==> src/rtl/tlul_pkg.sv <==
// ============================================================================
// Module      : tlul_pkg
// Description : Shared TL-UL opcodes, field widths and A-opcode helper.
// Revision    : 1.0 - initial release
// ============================================================================
`default_nettype none

package tlul_pkg;

    localparam int TL_AW  = 32;
    localparam int TL_DW  = 32;
    localparam int TL_DBW = 4;
    localparam int TL_SZW = 2;
    localparam int TL_AIW = 8;
    localparam int TL_DIW = 8;

    typedef enum logic [2:0] {
        A_PUT_FULL    = 3'd0,
        A_PUT_PARTIAL = 3'd1,
        A_GET         = 3'd4
    } tl_a_op_e;

    typedef enum logic [2:0] {
        D_ACCESS_ACK      = 3'd0,
        D_ACCESS_ACK_DATA = 3'd1
    } tl_d_op_e;

    // A zero mask still goes out as a partial put so the responder sees no lanes.
    function automatic logic [2:0] a_opcode_for(input logic write, input logic [TL_DBW-1:0] mask);
        if (!write) begin
            return A_GET;
        end else if (mask == 4'hF) begin
            return A_PUT_FULL;
        end
        return A_PUT_PARTIAL;
    endfunction

endpackage

`default_nettype wire

==> src/rtl/tlul_if.sv <==
// ============================================================================
// Module      : TL_UL_4_32_2_8_8
// Description : 32-bit TL-UL link; outward = host end, inward = responder end.
// Revision    : 1.0 - initial release
// ============================================================================
`default_nettype none

interface TL_UL_4_32_2_8_8;
    import tlul_pkg::*;

    logic              a_valid;
    logic              a_ready;
    logic [2:0]        a_opcode;
    logic [2:0]        a_param;
    logic [TL_SZW-1:0] a_size;
    logic [TL_AIW-1:0] a_source;
    logic [TL_AW-1:0]  a_address;
    logic [TL_DBW-1:0] a_mask;
    logic [TL_DW-1:0]  a_data;
    logic              a_corrupt;

    logic              d_valid;
    logic              d_ready;
    logic [2:0]        d_opcode;
    logic [2:0]        d_param;
    logic [TL_SZW-1:0] d_size;
    logic [TL_AIW-1:0] d_source;
    logic [TL_DIW-1:0] d_sink;
    logic              d_denied;
    logic [TL_DW-1:0]  d_data;
    logic              d_corrupt;

    modport outward (
        output a_valid, a_opcode, a_param, a_size, a_source, a_address, a_mask, a_data, a_corrupt,
        input  a_ready,
        input  d_valid, d_opcode, d_param, d_size, d_source, d_sink, d_denied, d_data, d_corrupt,
        output d_ready
    );

    modport inward (
        input  a_valid, a_opcode, a_param, a_size, a_source, a_address, a_mask, a_data, a_corrupt,
        output a_ready,
        output d_valid, d_opcode, d_param, d_size, d_source, d_sink, d_denied, d_data, d_corrupt,
        input  d_ready
    );

endinterface

`default_nettype wire

==> src/rtl/tlul_source_alloc.sv <==
// ============================================================================
// Module      : tlul_source_alloc
// Description : Source-ID slot table: free bitmap, lowest-free encoder, write flags.
// Revision    : 1.0 - initial release
// ============================================================================
`default_nettype none

module tlul_source_alloc #(
    parameter int MAX_OUTSTANDING = 4,
    parameter int IDX_W           = 8
) (
    input  logic             clk,
    input  logic             rst_b,
    input  logic             alloc,
    input  logic             alloc_write,
    output logic [IDX_W-1:0] alloc_idx,
    output logic             any_free,
    output logic             any_busy,
    input  logic             dealloc,
    input  logic [IDX_W-1:0] dealloc_idx,
    input  logic [IDX_W-1:0] query_idx,
    output logic             query_busy,
    output logic             query_write
);

    logic [MAX_OUTSTANDING-1:0] r_free;
    logic [MAX_OUTSTANDING-1:0] r_write;

    always_comb begin
        alloc_idx = '0;
        for (int i = MAX_OUTSTANDING - 1; i >= 0; i--) begin
            if (r_free[i]) begin
                alloc_idx = IDX_W'(i);
            end
        end
    end

    assign any_free = |r_free;
    assign any_busy = ~&r_free;

    // Out-of-range IDs match no slot and therefore read back as free.
    always_comb begin
        query_busy  = 1'b0;
        query_write = 1'b0;
        for (int i = 0; i < MAX_OUTSTANDING; i++) begin
            if (query_idx == IDX_W'(i)) begin
                query_busy  = !r_free[i];
                query_write = r_write[i];
            end
        end
    end

    // Frees land in the register, so a released ID is offered one cycle later.
    always_ff @(posedge clk or negedge rst_b) begin
        if (!rst_b) begin
            r_free  <= '1;
            r_write <= '0;
        end else begin
            for (int i = 0; i < MAX_OUTSTANDING; i++) begin
                if (alloc && alloc_idx == IDX_W'(i)) begin
                    r_free[i]  <= 1'b0;
                    r_write[i] <= alloc_write;
                end else if (dealloc && dealloc_idx == IDX_W'(i)) begin
                    r_free[i] <= 1'b1;
                end
            end
        end
    end

endmodule

`default_nettype wire

==> src/rtl/tlul_host_adapter.sv <==
// ============================================================================
// Module      : tlul_host_adapter
// Description : Valid/ready command stream to TL-UL host; optional watchdog
//               enabled by TLUL_HOST_TIMEOUT_EN.
// Revision    : 1.0 - initial release
// ============================================================================
`default_nettype none

module tlul_host_adapter
    import tlul_pkg::*;
#(
    parameter int MAX_OUTSTANDING = 4,
    parameter int TIMEOUT_CYCLES  = 1024
) (
    input  logic                 clk,
    input  logic                 rst_b,
    input  logic                 req_valid,
    output logic                 req_ready,
    input  logic                 req_write,
    input  logic [TL_AW-1:0]     req_addr,
    input  logic [TL_DW-1:0]     req_wdata,
    input  logic [TL_DBW-1:0]    req_mask,
    output logic                 rsp_valid,
    input  logic                 rsp_ready,
    output logic [TL_DW-1:0]     rsp_rdata,
    output logic                 rsp_error,
    output logic                 rsp_write,
    output logic                 timeout,
    TL_UL_4_32_2_8_8.outward     bus
);

    logic              r_started;
    logic              r_a_valid;
    logic [2:0]        r_a_opcode;
    logic [TL_AIW-1:0] r_a_source;
    logic [TL_AW-1:0]  r_a_address;
    logic [TL_DBW-1:0] r_a_mask;
    logic [TL_DW-1:0]  r_a_data;
    logic              r_rsp_valid;
    logic [TL_DW-1:0]  r_rsp_rdata;
    logic              r_rsp_error;
    logic              r_rsp_write;

    logic              w_accept;
    logic              w_d_ready;
    logic              w_d_hs;
    logic [TL_AIW-1:0] w_alloc_idx;
    logic              w_any_free;
    logic              w_any_busy;
    logic              w_q_busy;
    logic              w_q_write;
    logic              w_is_data;
    logic              w_is_ack;
    logic              w_err;
    logic              w_unused_d;

    tlul_source_alloc #(
        .MAX_OUTSTANDING (MAX_OUTSTANDING),
        .IDX_W           (TL_AIW)
    ) u_alloc (
        .clk         (clk),
        .rst_b       (rst_b),
        .alloc       (w_accept),
        .alloc_write (req_write),
        .alloc_idx   (w_alloc_idx),
        .any_free    (w_any_free),
        .any_busy    (w_any_busy),
        .dealloc     (w_d_hs && w_q_busy),
        .dealloc_idx (bus.d_source),
        .query_idx   (bus.d_source),
        .query_busy  (w_q_busy),
        .query_write (w_q_write)
    );

    // Holds off the first cycle after reset release.
    always_ff @(posedge clk or negedge rst_b) begin
        if (!rst_b) begin
            r_started <= 1'b0;
        end else begin
            r_started <= 1'b1;
        end
    end

    assign req_ready = r_started && (!r_a_valid || bus.a_ready) && w_any_free;
    assign w_accept  = req_valid && req_ready;

    always_ff @(posedge clk or negedge rst_b) begin
        if (!rst_b) begin
            r_a_valid   <= 1'b0;
            r_a_opcode  <= '0;
            r_a_source  <= '0;
            r_a_address <= '0;
            r_a_mask    <= '0;
            r_a_data    <= '0;
        end else if (w_accept) begin
            r_a_valid   <= 1'b1;
            r_a_opcode  <= a_opcode_for(req_write, req_mask);
            r_a_source  <= w_alloc_idx;
            r_a_address <= {req_addr[TL_AW-1:2], 2'b00};
            r_a_mask    <= req_write ? req_mask : 4'hF;
            r_a_data    <= req_write ? req_wdata : '0;
        end else if (bus.a_ready) begin
            r_a_valid   <= 1'b0;
        end
    end

    assign bus.a_valid   = r_a_valid;
    assign bus.a_opcode  = r_a_opcode;
    assign bus.a_param   = 3'd0;
    assign bus.a_size    = r_a_valid ? TL_SZW'(2) : '0;
    assign bus.a_source  = r_a_source;
    assign bus.a_address = r_a_address;
    assign bus.a_mask    = r_a_mask;
    assign bus.a_data    = r_a_data;
    assign bus.a_corrupt = 1'b0;

    assign w_d_ready   = !r_rsp_valid || rsp_ready;
    assign bus.d_ready = w_d_ready;
    assign w_d_hs      = bus.d_valid && w_d_ready;

    assign w_is_data = (bus.d_opcode == D_ACCESS_ACK_DATA);
    assign w_is_ack  = (bus.d_opcode == D_ACCESS_ACK);
    assign w_err     = bus.d_denied
                     | (w_is_data && bus.d_corrupt)
                     | !w_q_busy
                     | (w_q_busy && w_q_write && w_is_data)
                     | (w_q_busy && !w_q_write && w_is_ack);

    always_ff @(posedge clk or negedge rst_b) begin
        if (!rst_b) begin
            r_rsp_valid <= 1'b0;
            r_rsp_rdata <= '0;
            r_rsp_error <= 1'b0;
            r_rsp_write <= 1'b0;
        end else if (w_d_hs) begin
            r_rsp_valid <= 1'b1;
            r_rsp_rdata <= w_is_data ? bus.d_data : '0;
            r_rsp_error <= w_err;
            r_rsp_write <= w_q_write;
        end else if (rsp_ready) begin
            r_rsp_valid <= 1'b0;
        end
    end

    assign rsp_valid = r_rsp_valid;
    assign rsp_rdata = r_rsp_rdata;
    assign rsp_error = r_rsp_error;
    assign rsp_write = r_rsp_write;

    assign w_unused_d = ^{bus.d_param, bus.d_size, bus.d_sink, req_addr[1:0]};

`ifdef TLUL_HOST_TIMEOUT_EN
    localparam int CNT_W = $clog2(TIMEOUT_CYCLES + 1);

    logic [CNT_W-1:0] r_wd_cnt;
    logic             r_timeout;

    // Saturates at the limit; the flag stays set until reset.
    always_ff @(posedge clk or negedge rst_b) begin
        if (!rst_b) begin
            r_wd_cnt  <= '0;
            r_timeout <= 1'b0;
        end else if (w_d_hs || !w_any_busy) begin
            r_wd_cnt  <= '0;
        end else begin
            if (r_wd_cnt != CNT_W'(TIMEOUT_CYCLES)) begin
                r_wd_cnt <= r_wd_cnt + CNT_W'(1);
            end
            if (r_wd_cnt == CNT_W'(TIMEOUT_CYCLES - 1)) begin
                r_timeout <= 1'b1;
            end
        end
    end

    assign timeout = r_timeout;
`else
    localparam int UNUSED_TIMEOUT_CYCLES = TIMEOUT_CYCLES;
    logic w_unused_busy;
    assign w_unused_busy = w_any_busy;
    assign timeout       = 1'b0;
`endif

endmodule

`default_nettype wire
==> src/flat_wrapper.sv <==
// flat-port wrapper written by rule: the top's interface ports become plain ports
module tlul_host_adapter_flat import tlul_pkg::*;
#(
    parameter int MAX_OUTSTANDING = 4,
    parameter int TIMEOUT_CYCLES  = 1024
)
  (clk, rst_b, req_valid, req_ready, req_write, req_addr, req_wdata, req_mask, rsp_valid, rsp_ready, rsp_rdata, rsp_error, rsp_write, timeout, bus_a_valid, bus_a_opcode, bus_a_param, bus_a_size, bus_a_source, bus_a_address, bus_a_mask, bus_a_data, bus_a_corrupt, bus_a_ready, bus_d_valid, bus_d_opcode, bus_d_param, bus_d_size, bus_d_source, bus_d_sink, bus_d_denied, bus_d_data, bus_d_corrupt, bus_d_ready);
  TL_UL_4_32_2_8_8 bus_i ();
  input  logic clk;
  input  logic rst_b;
  input  logic req_valid;
  output logic req_ready;
  input  logic req_write;
  input  logic [TL_AW-1:0] req_addr;
  input  logic [TL_DW-1:0] req_wdata;
  input  logic [TL_DBW-1:0] req_mask;
  output logic rsp_valid;
  input  logic rsp_ready;
  output logic [TL_DW-1:0] rsp_rdata;
  output logic rsp_error;
  output logic rsp_write;
  output logic timeout;
  output wire logic [$bits(bus_i.a_valid)-1:0] bus_a_valid;
  output wire logic [$bits(bus_i.a_opcode)-1:0] bus_a_opcode;
  output wire logic [$bits(bus_i.a_param)-1:0] bus_a_param;
  output wire logic [$bits(bus_i.a_size)-1:0] bus_a_size;
  output wire logic [$bits(bus_i.a_source)-1:0] bus_a_source;
  output wire logic [$bits(bus_i.a_address)-1:0] bus_a_address;
  output wire logic [$bits(bus_i.a_mask)-1:0] bus_a_mask;
  output wire logic [$bits(bus_i.a_data)-1:0] bus_a_data;
  output wire logic [$bits(bus_i.a_corrupt)-1:0] bus_a_corrupt;
  input wire logic [$bits(bus_i.a_ready)-1:0] bus_a_ready;
  input wire logic [$bits(bus_i.d_valid)-1:0] bus_d_valid;
  input wire logic [$bits(bus_i.d_opcode)-1:0] bus_d_opcode;
  input wire logic [$bits(bus_i.d_param)-1:0] bus_d_param;
  input wire logic [$bits(bus_i.d_size)-1:0] bus_d_size;
  input wire logic [$bits(bus_i.d_source)-1:0] bus_d_source;
  input wire logic [$bits(bus_i.d_sink)-1:0] bus_d_sink;
  input wire logic [$bits(bus_i.d_denied)-1:0] bus_d_denied;
  input wire logic [$bits(bus_i.d_data)-1:0] bus_d_data;
  input wire logic [$bits(bus_i.d_corrupt)-1:0] bus_d_corrupt;
  output wire logic [$bits(bus_i.d_ready)-1:0] bus_d_ready;
  assign bus_a_valid = bus_i.a_valid;
  assign bus_a_opcode = bus_i.a_opcode;
  assign bus_a_param = bus_i.a_param;
  assign bus_a_size = bus_i.a_size;
  assign bus_a_source = bus_i.a_source;
  assign bus_a_address = bus_i.a_address;
  assign bus_a_mask = bus_i.a_mask;
  assign bus_a_data = bus_i.a_data;
  assign bus_a_corrupt = bus_i.a_corrupt;
  assign bus_i.a_ready = bus_a_ready;
  assign bus_i.d_valid = bus_d_valid;
  assign bus_i.d_opcode = bus_d_opcode;
  assign bus_i.d_param = bus_d_param;
  assign bus_i.d_size = bus_d_size;
  assign bus_i.d_source = bus_d_source;
  assign bus_i.d_sink = bus_d_sink;
  assign bus_i.d_denied = bus_d_denied;
  assign bus_i.d_data = bus_d_data;
  assign bus_i.d_corrupt = bus_d_corrupt;
  assign bus_d_ready = bus_i.d_ready;
  tlul_host_adapter #(.MAX_OUTSTANDING(MAX_OUTSTANDING), .TIMEOUT_CYCLES(TIMEOUT_CYCLES)) u_core (.clk(clk), .rst_b(rst_b), .req_valid(req_valid), .req_ready(req_ready), .req_write(req_write), .req_addr(req_addr), .req_wdata(req_wdata), .req_mask(req_mask), .rsp_valid(rsp_valid), .rsp_ready(rsp_ready), .rsp_rdata(rsp_rdata), .rsp_error(rsp_error), .rsp_write(rsp_write), .timeout(timeout), .bus(bus_i));
endmodule
==> config.mk <==
export PLATFORM = ihp-sg13g2
export DESIGN_NAME = tlul_host_adapter_flat
export DESIGN_NICKNAME = d
export VERILOG_FILES = /design/src/rtl/tlul_pkg.sv /design/src/rtl/tlul_if.sv /design/src/rtl/tlul_source_alloc.sv /design/src/rtl/tlul_host_adapter.sv /design/src/flat_wrapper.sv
export SDC_FILE = /design/constraint.sdc
export NUM_CORES = 1
export LEC_CHECK = 0
export BUFFER_PORTS_ARGS = -buffer_cell sg13g2_buf_4
export CORE_MARGIN = 25
export CORE_UTILIZATION = 43
export CTS_CLUSTER_SIZE = 7
export DETAILED_ROUTE_END_ITERATION = 8
export PLACE_DENSITY_LB_ADDON = 0.2
export REMOVE_ABC_BUFFERS = 1
export SLEW_MARGIN = 10
export SYNTH_ARGS = -nofsm -noshare
export SYNTH_HDL_FRONTEND = slang
export SYNTH_SLANG_ARGS = --single-unit
==> constraint.sdc <==
create_clock -name clk -period 1 [get_ports clk]
set_input_delay 0.1 -clock clk [delete_from_list [all_inputs] [get_ports clk]]
set_output_delay 0.1 -clock clk [all_outputs]
set_load 0.01 [all_outputs]
==> results of run 1 <==
report_power, final:
group | internal (µW) | switching [µW]
registers | 7260 | 341
clock network | 4770 | 1910
logic | 1500 | 953
sequential cells by signal, indices dropped and copies added (netlist names):
name	count
u_core.r_started	1
u_core.u_alloc.r_free	4
u_core.bus.a_opcode	2
u_core.bus.a_mask	4
u_core.bus.a_data	32
u_core.rsp_write	1
u_core.bus.a_address	30
u_core.bus.a_valid	1
u_core.rsp_rdata	32
u_core.u_alloc.r_write	4
u_core.bus.a_source	2
u_core.rsp_error	1
u_core.rsp_valid	1
routing by layer:
metal,vias up,share of wire
Metal1,2418,-
Metal2,2352,0.56
Metal4,6,0.024
Metal3,115,0.42
Metal5,-,0.00086
repair_timing:
| item | CTS | global route |
|---|---|---|
| setup buffers | 4 | 14 |
| setup endpoints to repair | 58 | 98 |
| pin swaps | 3 | 21 |
| gates resized for setup | 21 | 73 |
| endpoints found under the hold margin | 103 | 0 |
| hold buffers | 104 | 0 |
cell type report:
type | instances | area (µm²) | share of cell area
clock buffers | 49 | 1500 | 0.0904
clock inverters | 13 | 70.8 | 0.00425
inverters | 39 | 212 | 0.0128
multi-input cells | 228 | 2510 | 0.151
flip-flops and latches | 115 | 5640 | 0.339
tie cells | 16 | 116 | 0.00698
repair buffers | 424 | 6580 | 0.395
through the flow:
| step | area [µm²] | power, µW | cells |
|---|---|---|---|
| detailed placement | 12400 | 9660 | 700 |
| finish | 16600 | 16700 | 884 |
| global route | 16600 | 17300 | 884 |
| CTS | 15800 | 16600 | 870 |
| global placement | 12400 | 9610 | 700 |
| floorplan | 8360 | 8110 | 398 |
kinds of logic after synthesis:
kind of cell / count (synthesis) / share of synthesized area
buffers and inverters: 79 / 0.0743
AO/OA/AOI/OAI: 80 / 0.0912
multiplexers: 37 / 0.0818
flip-flops: 115 / 0.648
AND/OR/NAND/NOR: 111 / 0.103
other: 2 / 0.00167
worst max-delay path by stage:
stage / from / to / slack (ns) / depth (start not counted)
finish: u_core.u_alloc.r_free[0]$_DFFE_PN1P_ / req_ready / -0.07 / 4
global route: u_core.u_alloc.r_free[0]$_DFFE_PN1P_ / u_core.bus.a_data[14]$_DFFE_PN0P_ / -0.18 / 8
CTS: u_core.u_alloc.r_free[3]$_DFFE_PN1P_ / req_ready / -0.06 / 4
detailed placement: u_core.u_alloc.r_free[1]$_DFFE_PN1P_ / u_core.bus.a_data[31]$_DFFE_PN0P_ / -0.09 / 7
global placement: u_core.u_alloc.r_free[0]$_DFFE_PN1P_ / u_core.bus.a_address[10]$_DFFE_PN0P_ / -0.03 / 6
floorplan: u_core.bus.a_valid$_DFFE_PN0P_ / u_core.bus.a_opcode[2]$_DFFE_PN0P_ / -3.12 / 3
synth_stat cells (all sizes together):
master	n
and4	1
nor3	2
nand2	74
nand2b	3
dfrbpq	115
tiehi	1
o21ai	41
nor2b	4
a22oi	35
buf	40
mux2	35
nor4	3
a21oi	3
nand3	1
inv	39
and3	3
and2	4
or2	1
nor2	10
tielo	1
nand4	5
a221oi	1
mux4	2
worst max-delay path, stage by stage (launching register included):
cell and delay [ns]:
dfrbpq_2 0.18, nand4_1 0.17, buf_1 0.11, and3_1 0.08, buf_4 0.08
==> results by stage, run 1 <==
Outcome:
- The run finished, with violations left.
- The final reports fail on fanout limit, setup timing.

GRT:
- The initial antenna violation count is 0.
- The global-route layer with the greatest usage is Metal2.
- For this run, global-route usage on Metal2 was measured as 0.268.
- The total overflow reported by the global router is 0.
- The number of global-route vias before repair came to roughly 5200.
- For this run, global-route usage on Metal3 was measured as 0.158.
- Across every metal layer, demand over resource in global routing totals 0.104.
- The Metal4 global-route usage is 0.00341.
- The first-pass GRT wire length is between 40000 and 50000 µm.
- The largest net degree at the start of global routing is 17.

Floorplan:
- The floorplan step defined a die boundary enclosing between 0.03 and 0.04 mm².
- The number of top-level pins is about 260.
- The flow inserted 0 tap cells.
- The starting utilization of the core area is 0.439.
- The core footprint is approximately 0.020 mm².
- The number of placement rows is 37.
- From left edge to right edge, the die measures about 190 µm.
- The vertical die dimension is around 190 µm.

Critical path:
- The worst path required time is 0.90 ns.
- The worst register-to-register path ends at u_core.bus.a_data[14]$_DFFE_PN0P_.
- For the worst setup path, the data arrival time is 0.97 ns.
- The worst setup path is launched from a register.
- STA classifies the critical path endpoint as an output pin.
- The maximum fanout encountered on the critical timing path is 2.
- Counting cells, the worst reg-to-reg path comes to 8.
- The type of the worst setup path is reg2out.
- For flop-to-flop paths, the worst setup slack is -0.06 ns.
- The startpoint of the most critical register-to-register path is u_core.u_alloc.r_free[0]$_DFFE_PN1P_.

Timing:
- Subtracting the final worst setup slack from the clock period gives roughly 1.1 ns.
- The final clock skew is ~0.0063 ns.
- The final number of hold-violating endpoints was 0.
- The max-fanout violation count came to 1.
- The count of final max-slew check failures is 0.
- The max-slew headroom at the worst pin is 0.902.
- Setup violations remaining at the end of the flow were counted as 44.
- The setup slack of the critical path after layout is -0.0739 ns.
- At the pin with the least slew margin, the transition time is roughly 0.25 ns.
- Timing would allow up to ~930 MHz.
- Of the available clock period, the critical path in the final layout requires 1.07.
- Final hold analysis gives a worst-case slack of between 0.015 and 0.02 ns.
- Setup repair after global routing could not meet its margin everywhere.
- The accumulated negative setup slack is -1.54 ns.

Finish:
- Leaving out fill and tap cells, the most frequent cells in the layout are buf_4 (230), dfrbpq_1 (110), dlygate4sd3_1 (104).
- The utilization of the core after routing is 0.840.
- The share of layout cells above drive strength 1 is 0.407.
- Leaving out fill and tap cells, the most frequent cell in the layout is buf_4.
- The filler cells instantiated in the layout total between 500 and 600.
- Relative to the synthesized area, the layout overhead comes to 91.3%.
- In the final design database the tool counted ~1000 nets.
- The number of antenna diodes in the final layout is 0.

Detailed routing:
- For this block, wires on Metal2 add up to ~17000 µm.
- The average wire length per cell after detail routing is ~34 µm.
- The total via count after detailed routing is 4891.
- The routed design uses about 13000 µm of Metal3 wire.
- The Metal4 wirelength from detailed routing is 733 µm.
- The via-per-instance ratio is roughly 5.5.
- The first-pass iteration count of the detailed router is 4.
- For this block, the routed nets add up to approximately 30000 µm of wire.
- In the routed design, unresolved DRC markers number 0.
- For this block, the initial DRC count from the detailed router was 228.
- In this run the remaining antenna-violating nets after routing total 0.

Worst hold path:
- The startpoint identified for the worst hold timing path is bus_d_source[1].
- The endpoint of the worst hold path is u_core.u_alloc.r_free[0]$_DFFE_PN1P_.
- The worst hold path stage count is 3.
- The worst hold path belongs to the class in2reg.

Clocking:
- The clock tree from TritonCTS is done.
- The depth of the CTS H-tree is 5.
- The clock sink count is ~120.
- In this run the deepest clock path goes through 3 buffers.
- After clock tree synthesis, the clock-pin slew on the worst setup and hold paths is 0.02 ns.
- In this run the clock root is driven by a buf_8.
- The clock latency reported for the late side of the worst-skew pair is 0.37 ns.
- The number of buffers created by CTS is 49.

Flow run:
- The number of max-capacitance violations reported is 0.

Synthesis:
- The share of the synthesized area in the top cell type is 0.648.
- The distinct cell type count of the synthesized netlist is 28.
- The yosys synthesis warning count is 1.
- For this run, the register share of the synthesized area comes to 0.648.
- After technology mapping, the gate count stands at approximately 420.
- The average instance in the mapped netlist occupies just over 20 µm².
- The flop and latch count out of synthesis is 115.
- The biggest area consumer among synthesized cells is dfrbpq_1.
- In the post-synthesis netlist, the biggest area contributors are dfrbpq_1 (65%), mux2_1 (7.3%), nand2_1 (6.2%).
- The synthesized cell area is slightly below 0.009 mm².

Placed design:
- Before CTS, the worst setup slack after placement is -0.0944 ns.
- In this run the tool buffered the top-level ports with ~230 buffer cells.
- The final RePlAce weighted congestion is 0.603.
- The half-perimeter wire length of the detailed placement result is 19600 µm.

Pwr:
- The static power due to leakage is about 0.43 µW.
- The peak ir drop on the vdd network is approximately 0.016 V.
- The power density over cell area is a little over 1000 mW/mm².
No activity file was read; power rests on OpenSTA's default activity.
==> run 2, diff against run 1 <==
- CORE_UTILIZATION: 43 -> 45
- RECOVER_POWER: unset -> 50
- clock period: 1 -> 1.3 ns (I/O delays scaled with it)
==> results by stage, run 2 (synthesized netlist as in run 1, its figures left out) <==
Outcome:
- Outcome: finished with violations (unchanged).
- Violated checks: fanout limit (was fanout limit, setup timing).

Finish:
- The footprint of the flip-flops and latches is 0.00564 mm² (about the same).
- Commonest cells after routing, fill and taps aside: buf_4 (212), dlygate4sd3_1 (116), dfrbpq_1 (111) (was buf_4 (230), dfrbpq_1 (110), dlygate4sd3_1 (104)).
- The most frequent standard cell in the layout excluding fill and tap cells is buf_4 (unchanged).
- The area of combinational cells with multiple inputs is 0.00240 mm² (was 0.00251 mm²).
- The share of layout cells above drive strength 1 is 0.284 (was 0.407).
- The total of fill cells in the finished design was 645 (was 569).
- The total number of nets in the final design is 987 (was 1006).
- The final cell area excluding filler cells is 0.0147 mm² (was 0.0166 mm²).
- The utilization of the core after routing came to 0.782 (was 0.840).
- The layout overhead on the synthesized area came to 69.2% (was 91.3%).
- The post-layout instance count excluding filler cells is 865 (was 884).
- The antenna cell count is 0 (unchanged).

GRT:
- The initial antenna violation count is 0 (unchanged).
- The largest net degree at the start of global routing was 17 (unchanged).
- The first-pass GRT wire length is 41300 µm (was 41800 µm).
- The total overflow reported by the global router is 0 (unchanged).
- The total global-route track usage was 0.104 (about the same).
- The number of global-route vias before repair is 5153 (was 5217).

Detailed routing:
- The first-pass iteration count of the detailed router is 4 (unchanged).
- The iteration-0 DRC count of the detailed router came to 282 (was 228).
- The wire length reported by the detailed router was 28000 µm (was 30200 µm).
- The remaining antenna violation count is 0 (unchanged).
- The average wire length per cell after detail routing is 32.3 µm (was 34.2 µm).
- The via-per-instance ratio came to 5.46 (was 5.53).
- The number of design rule violations left after detail routing is 0 (unchanged).
- The total via count after detailed routing is 4724 (was 4891).

Timing:
- The final number of hold-violating endpoints is 0 (unchanged).
- The max-slew headroom at the worst pin is 0.904 (was 0.902).
- The worst path in the final design needs a cycle of ~1.2 ns, including I/O delays and setup.
- The max-fanout violation count is 1 (unchanged).
- The count of final max-slew check failures came to 0 (unchanged).
- Of the available clock period, the critical path in the final layout requires 0.934.
- The final setup violation count is 0 (was 44).
- The final clock skew is 0.00936 ns (was 0.00626 ns).
- Based on the critical path, the design can be clocked at up to 824 MHz.
- The worst-margin pin slew was 0.240 ns (was 0.245 ns).
- RSZ-0062 raised after global routing: no (was yes).

Placed design:
- The final RePlAce weighted congestion was 0.618 (was 0.603).
- The half-perimeter wire length of the detailed placement result is 19300 µm (was 19600 µm).
- The number of input and output port buffers inserted is 226 (unchanged).
- The instance count after placement with tap cells included is 684 (was 700).
- The cell area after placement came to 0.0122 mm² (was 0.0124 mm²).

Clocking:
- The clock tree from TritonCTS is done (unchanged).
- The depth of the CTS H-tree is 5 (unchanged).
- The number of buffers created by CTS is 49 (unchanged).
- The register clock-pin slew on the reported worst setup and hold paths is 0.04 ns (was 0.02 ns).
- The clock latency reported for the late side of the worst-skew pair is 0.42 ns (was 0.37 ns).
- The maximum count of clock buffers along a single path was 3 (unchanged).
- The clock sink count is 115 (unchanged).
- The library cell used as clock root buffer was buf_4 (was buf_8).

Critical path:
- The worst path required time was 1.58 ns (was 0.90 ns).
- The biggest cell delay along the critical path is 0.23 ns (was 0.18 ns).
- The cell that appears most often on the critical path is buf_8.
- The slowest library cell on the worst path is nand4_1 (was dfrbpq_2).
- The depth of the critical timing path with buffers and inverters included is 7 (was 4).
- The endpoint of the most critical setup path is u_core.bus.a_data[14]$_DFFE_PN0P_ (was req_ready).
- The cell class contributing the biggest share of worst-path delay is buffers and inverters (was simple AND/OR/NAND/NOR gates).
- The start point of the critical path is u_core.bus.a_valid$_DFFE_PN0P_ (was u_core.u_alloc.r_free[0]$_DFFE_PN1P_).
- The critical path arrival is 1.50 ns (was 0.97 ns).
- The slack of the worst reg-to-reg path was 0.09 ns (was -0.06 ns).
- Cells along the critical path: nand2b_1 > nand4_1 > buf_8 > buf_4 > buf_8 > buf_2 > o21ai_1 (was nand4_1 > buf_1 > and3_1 > buf_4).
- The startpoint of the most critical register-to-register path is u_core.bus.a_valid$_DFFE_PN0P_ (was u_core.u_alloc.r_free[0]$_DFFE_PN1P_).
- The nature of the critical path endpoint is a register (was output pin).
- The type of the worst setup path was reg2reg (was reg2out).
- The number of buffers and inverters on the critical path was 4 (was 2).
- The endpoint of the most critical register-to-register path was u_core.bus.a_data[14]$_DFFE_PN0P_ (unchanged).
- The maximum fanout encountered on the critical timing path is 8 (was 2).
- The type of element launching the critical path is a register (unchanged).
- The number of cell instances on the worst register-to-register path came to 7 (was 8).

Pwr:
- The internal power contribution is 8400 µW (was 13500 µW).
- The static power due to leakage is 0.428 µW (was 0.430 µW).
- The part of the total power dissipated in sequential elements was 0.554 (was 0.454).
- The peak ir drop on the vdd network is 0.00952 V (was 0.0165 V).
- The net switching power is 2060 µW (was 3210 µW).
- The switching portion of total power is 0.197 (was 0.192).
- The proportion of power drawn by the clock network is 0.284 (was 0.399).
- The power density over cell area came to 711 mW/mm² (was 1010 mW/mm²).
- The combinational group share of total power was 0.161 (was 0.147).

Flow run:
- The number of max-capacitance violations reported is 0 (unchanged).

Floorplan:
- The die outline area is 0.0357 mm² (was 0.0369 mm²).
- The starting utilization of the core area is 0.462 (was 0.439).
- The number of placement rows is 36 (was 37).
- The core footprint was 0.0188 mm² (was 0.0198 mm²).
- The number of top-level pins is 257 (unchanged).
- The number of well-tap cells placed is 0 (unchanged).
- The horizontal extent of the die is 189 µm (was 192 µm).
- The vertical die dimension is 189 µm (was 192 µm).

Worst hold path:
- The worst min-delay path class is in2reg (unchanged).
-- run 2: how the worst min path moves through the flow --
stage / from / endpoint / slack, ns / cells after the start
2_1_floorplan: req_write / u_core.bus.a_opcode[2]$_DFFE_PN0P_ / 0.21 / 1
3_3_place_gp: u_core.bus.a_data[19]$_DFFE_PN0P_ / u_core.bus.a_data[19]$_DFFE_PN0P_ / 0.27 / 2
3_5_place_dp: u_core.bus.a_data[5]$_DFFE_PN0P_ / u_core.bus.a_data[5]$_DFFE_PN0P_ / 0.28 / 2
4_1_cts: req_write / u_core.bus.a_data[30]$_DFFE_PN0P_ / 0.00008 / 4
5_1_grt: req_write / u_core.bus.a_data[19]$_DFFE_PN0P_ / 0.02 / 4
6_report: req_write / u_core.bus.a_data[30]$_DFFE_PN0P_ / 0.03 / 4
-- run 2: worst register-to-register path, stage delays in order, from the launching register on --
cell,delay [ns]
dfrbpq_1,0.20
nand2b_1,0.11
nand4_1,0.23
buf_8,0.15
buf_4,0.10
buf_8,0.08
buf_2,0.11
o21ai_1,0.11
-- run 2: power by group through the flow --
stage / sequential [µW] / clock (µW) / combinational (µW)
floorplan: 5900 / 0 / 337
global placement: 5820 / 0 / 1550
detailed placement: 5840 / 0 / 1580
CTS: 5800 / 2970 / 1800
global route: 5840 / 3200 / 1820
finish: 5800 / 2970 / 1690
-- run 2: cell type report --
| type | instances | share of cell area |
|---|---|---|
| sequential | 115 | 0.383 |
| tie | 16 | 0.00789 |
| timing repair buffer | 405 | 0.369 |
| inverter | 39 | 0.0144 |
| clock buffer | 49 | 0.0582 |
| clock inverter | 13 | 0.00481 |
| multi-input combinational | 228 | 0.163 |
-- run 2: repair_timing --
item | in CTS | in global routing
pin swaps | 0 | 3
setup endpoints to repair | 4 | 9
setup buffers | 0 | 3
gates resized for setup | 1 | 5
endpoints found under the hold margin | 109 | 0
hold buffers | 116 | 0
-- run 2: routing by layer --
layer	GRT usage	wire (µm)	up-vias
Metal1	-	-	2357
Metal2	0.276	15700	2271
Metal3	0.153	11800	92
Metal4	0.00285	507	4
Metal5	0	13	-
-- run 2: metrics by stage --
| step | hold slack [ns] | power [µW] | setup TNS (ns) | worst slack [ns] |
|---|---|---|---|---|
| 2_1_floorplan | 0.212 | 6240 | -193.37 | -2.82 |
| 3_3_place_gp | 0.275 | 7370 | 0 | 0.172 |
| 3_5_place_dp | 0.278 | 7420 | -0.0101 | -0.0101 |
| 4_1_cts | 0.0000822 | 10600 | 0 | 0.0489 |
| 5_1_grt | 0.0161 | 10900 | 0 | 0.000543 |
| 6_report | 0.0309 | 10500 | 0 | 0.0863 |
==> run 3, diff against run 2 <==
- ABC_AREA: unset -> 1
==> results by stage, run 3 <==
Outcome:
- Outcome: finished with violations (unchanged).
- Violated checks: fanout limit (unchanged).

Finish:
- The share of layout cells above drive strength 1 came to 0.271 (was 0.284).
- The total number of nets in the final design is 1034 (was 987).
- Commonest cells after routing, fill and taps aside: buf_4 (180), dfrbpq_1 (114), inv_1 (107) (was buf_4 (212), dlygate4sd3_1 (116), dfrbpq_1 (111)).
- The most frequent standard cell in the layout excluding fill and tap cells is buf_4 (unchanged).
- The antenna cell count was 0 (unchanged).
- The total of fill cells in the finished design came to 636 (was 645).
- The layout overhead on the synthesized area is 75.2% (was 69.2%).

Critical path:
- The endpoint of the most critical setup path is u_core.bus.a_address[29]$_DFFE_PN0P_ (was u_core.bus.a_data[14]$_DFFE_PN0P_).
- The number of cell instances on the worst register-to-register path was 8 (was 7).
- The worst path required time is 1.54 ns (was 1.58 ns).
- The startpoint of the most critical register-to-register path is u_core.u_alloc.r_free[0]$_DFFE_PN1P_ (was u_core.bus.a_valid$_DFFE_PN0P_).
- The maximum fanout encountered on the critical timing path is 8 (unchanged).
- The nature of the critical path endpoint is a register (unchanged).
- The type of element launching the critical path is a register (unchanged).
- The start point of the critical path is u_core.u_alloc.r_free[0]$_DFFE_PN1P_ (was u_core.bus.a_valid$_DFFE_PN0P_).
- The type of the worst setup path is reg2reg (unchanged).
- The slack of the worst reg-to-reg path is 0.03 ns (was 0.09 ns).
- The critical path arrival came to 1.50 ns (about the same).
- The endpoint of the most critical register-to-register path is u_core.bus.a_address[29]$_DFFE_PN0P_ (was u_core.bus.a_data[14]$_DFFE_PN0P_).

Timing:
- The period utilization is 0.974 (was 0.934).
- The accumulated negative setup slack is 0 ns (unchanged).
- The max-fanout violation count is 1 (unchanged).
- The final number of hold-violating endpoints was 0 (unchanged).
- The count of final max-slew check failures came to 0 (unchanged).
- The final clock skew was 0.00778 ns (was 0.00936 ns).
- The setup slack of the critical path after layout was 0.0337 ns (was 0.0863 ns).
- The max-slew headroom at the worst pin came to 0.904 (about the same).
- The final setup violation count was 0 (unchanged).
- The final critical path time including I/O delays and setup is 1.27 ns (was 1.21 ns).
- The achievable frequency is 790 MHz (was 824 MHz).
- The worst-margin pin slew was 0.241 ns (was 0.240 ns).
- RSZ-0062 raised after global routing: yes (was no).

Clocking:
- The library cell used as clock root buffer is buf_8 (was buf_4).
- The clock sink count is 115 (unchanged).
- The number of buffers created by CTS is 49 (unchanged).
- The clock tree from TritonCTS is done (unchanged).
- The clock latency reported for the late side of the worst-skew pair was 0.36 ns (was 0.42 ns).
- The depth of the CTS H-tree is 5 (unchanged).
- The register clock-pin slew on the reported worst setup and hold paths is 0.02 ns (was 0.04 ns).
- The maximum count of clock buffers along a single path is 3 (unchanged).

Synthesis:
- The most used flip-flop cell after synthesis is dfrbpq_1 (unchanged).
- The biggest area consumer among synthesized cells is dfrbpq_1 (unchanged).
- The number of standard cells after synthesis is 486 (was 424).
- The yosys synthesis warning count came to 1 (unchanged).
- Synth area leaders: dfrbpq_1 (65%), o21ai_1 (8.0%), nand2_1 (7.3%) (was dfrbpq_1 (65%), mux2_1 (7.3%), nand2_1 (6.2%)).
- The flop and latch count out of synthesis is 115 (unchanged).
- The synthesized cell area is 0.00873 mm² (was 0.00870 mm²).
- The proportion of synthesized chip area in sequential cells is 0.646 (was 0.648).
- The share of the synthesized area in the top cell type is 0.646 (was 0.648).
- The most numerous cell in the Yosys netlist is dfrbpq_1 (unchanged).
- Top cell types by occurrence after synthesis: dfrbpq_1 (115), inv_1 (94), nand2_1 (88), o21ai_1 (77), mux2_1 (30) (was dfrbpq_1 (115), nand2_1 (74), o21ai_1 (41), inv_1 (39)).
- The average instance area after synthesis is 18.0 µm² (was 20.5 µm²).
- The distinct cell type count of the synthesized netlist is 21 (was 28).

Floorplan:
- The die outline area is 0.0358 mm² (was 0.0357 mm²).
- The number of placement rows is 36 (unchanged).
- The horizontal extent of the die is 189 µm (about the same).
- The number of top-level pins is 257 (unchanged).
- The number of well-tap cells placed is 0 (unchanged).
- The vertical die dimension was 189 µm (about the same).
- The core footprint is 0.0189 mm² (was 0.0188 mm²).
- The starting utilization of the core area is 0.462 (about the same).

Pwr:
- The power density over cell area is 961 mW/mm² (was 711 mW/mm²).
- The static power due to leakage came to 0.410 µW (was 0.428 µW).
- The peak ir drop on the vdd network came to 0.0131 V (was 0.00952 V).

Placed design:
- The half-perimeter wire length of the detailed placement result was 18800 µm (was 19300 µm).
- The post-place setup slack is 0.0556 ns (was -0.0101 ns).
- The final RePlAce weighted congestion is 0.581 (was 0.618).
- The number of input and output port buffers inserted is 226 (unchanged).

GRT:
- The first-pass GRT wire length is 39500 µm (was 41300 µm).
- The total global-route track usage is 0.0997 (was 0.104).
- The initial antenna violation count is 0 (unchanged).
- The largest net degree at the start of global routing came to 17 (unchanged).
- The total overflow reported by the global router came to 0 (unchanged).
- The number of global-route vias before repair came to 4939 (was 5153).

Detailed routing:
- The iteration-0 DRC count of the detailed router is 257 (was 282).
- The number of design rule violations left after detail routing is 0 (unchanged).
- The wire length reported by the detailed router is 27000 µm (was 28000 µm).
- The via-per-instance ratio is 5.20 (was 5.46).
- The average wire length per cell after detail routing is 29.6 µm (was 32.3 µm).
- The total via count after detailed routing is 4742 (was 4724).
- The remaining antenna violation count is 0 (unchanged).
- The first-pass iteration count of the detailed router came to 4 (unchanged).

Worst hold path:
- The worst min-delay path class was in2reg (unchanged).

Flow run:
- The number of max-capacitance violations reported came to 0 (unchanged).
run 3: worst min path at each step:
stage / from / end / slack, ns / cells past startpoint
6_report: rsp_ready / u_core.rsp_valid$_DFFE_PN0P_ / 0.01 / 3
4_1_cts: rsp_ready / u_core.rsp_valid$_DFFE_PN0P_ / 0.004 / 3
3_5_place_dp: u_core.u_alloc.r_write[1]$_DFFE_PN0P_ / u_core.u_alloc.r_write[1]$_DFFE_PN0P_ / 0.28 / 2
2_1_floorplan: bus_a_ready / u_core.bus.a_valid$_DFFE_PN0P_ / 0.21 / 1
3_3_place_gp: u_core.rsp_rdata[0]$_DFFE_PN0P_ / u_core.rsp_rdata[0]$_DFFE_PN0P_ / 0.28 / 2
5_1_grt: rsp_ready / u_core.rsp_valid$_DFFE_PN0P_ / 0.008 / 3
run 3: worst max-delay path: stages (launching register included):
cell      delay, ns
dfrbpq_2       0.20
nand2_2        0.08
inv_1          0.07
nand3_1        0.09
nor2b_2        0.11
nand2_2        0.10
buf_2          0.19
buf_8          0.12
mux2_1         0.17
run 3: power breakdown:
part	internal [µW]	switching (µW)
combinational	1700	1250
sequential	6220	404
clock	3670	1440
run 3: per-layer routing:
| metal | up-vias | GRT usage | routed length (µm) |
|---|---|---|---|
| Metal1 | 2442 | - | - |
| Metal2 | 2205 | 0.275 | 16100 |
| Metal3 | 95 | 0.137 | 10400 |
| Metal4 | 0 | 0.00259 | 499 |
| Metal5 | - | 0 | 0 |
run 3: layout make-up:
| cell class | instances | area, µm² | area share |
|---|---|---|---|
| inverters | 94 | 512 | 0.0335 |
| repair buffers | 383 | 5140 | 0.336 |
| clock buffers | 49 | 1500 | 0.0984 |
| tie cells | 16 | 116 | 0.00759 |
| clock inverters | 13 | 70.8 | 0.00463 |
| flip-flops and latches | 115 | 5640 | 0.369 |
| multi-input cells | 242 | 2320 | 0.151 |
run 3: cells by family (layout without fill, tap and decap cells):
| logic type | count (synthesis) | in the layout | share of synthesized area |
|---|---|---|---|
| buffers and inverters | 127 | 539 | 0.0888 |
| flip-flops | 115 | 115 | 0.646 |
| AO/OA/AOI/OAI | 88 | 88 | 0.0929 |
| multiplexers | 30 | 30 | 0.0624 |
| AND/OR/NAND/NOR | 124 | 124 | 0.109 |
| other | 2 | 16 | 0.00166 |
run 3: what timing repair did:
action / 4_1_cts / 5_1_grt
setup buffers: 0 / 3
setup endpoints to repair: 0 / 52
hold buffers: 100 / 0
endpoints found under the hold margin: 101 / 0
gates resized for setup: 0 / 13
run 3: stage by stage:
stage          hold WS (ns)  area [µm²]  instances  utilization  total power [µW]
3_5_place_dp          0.285       12400        748        0.655              9460
3_3_place_gp          0.281       12400        748        0.655              9400
4_1_cts             0.00371       15600        910        0.825             14800
2_1_floorplan         0.212        8570        467            -              7540
5_1_grt             0.00757       15300        912        0.810             15200
6_report             0.0144       15300        912        0.810             14700
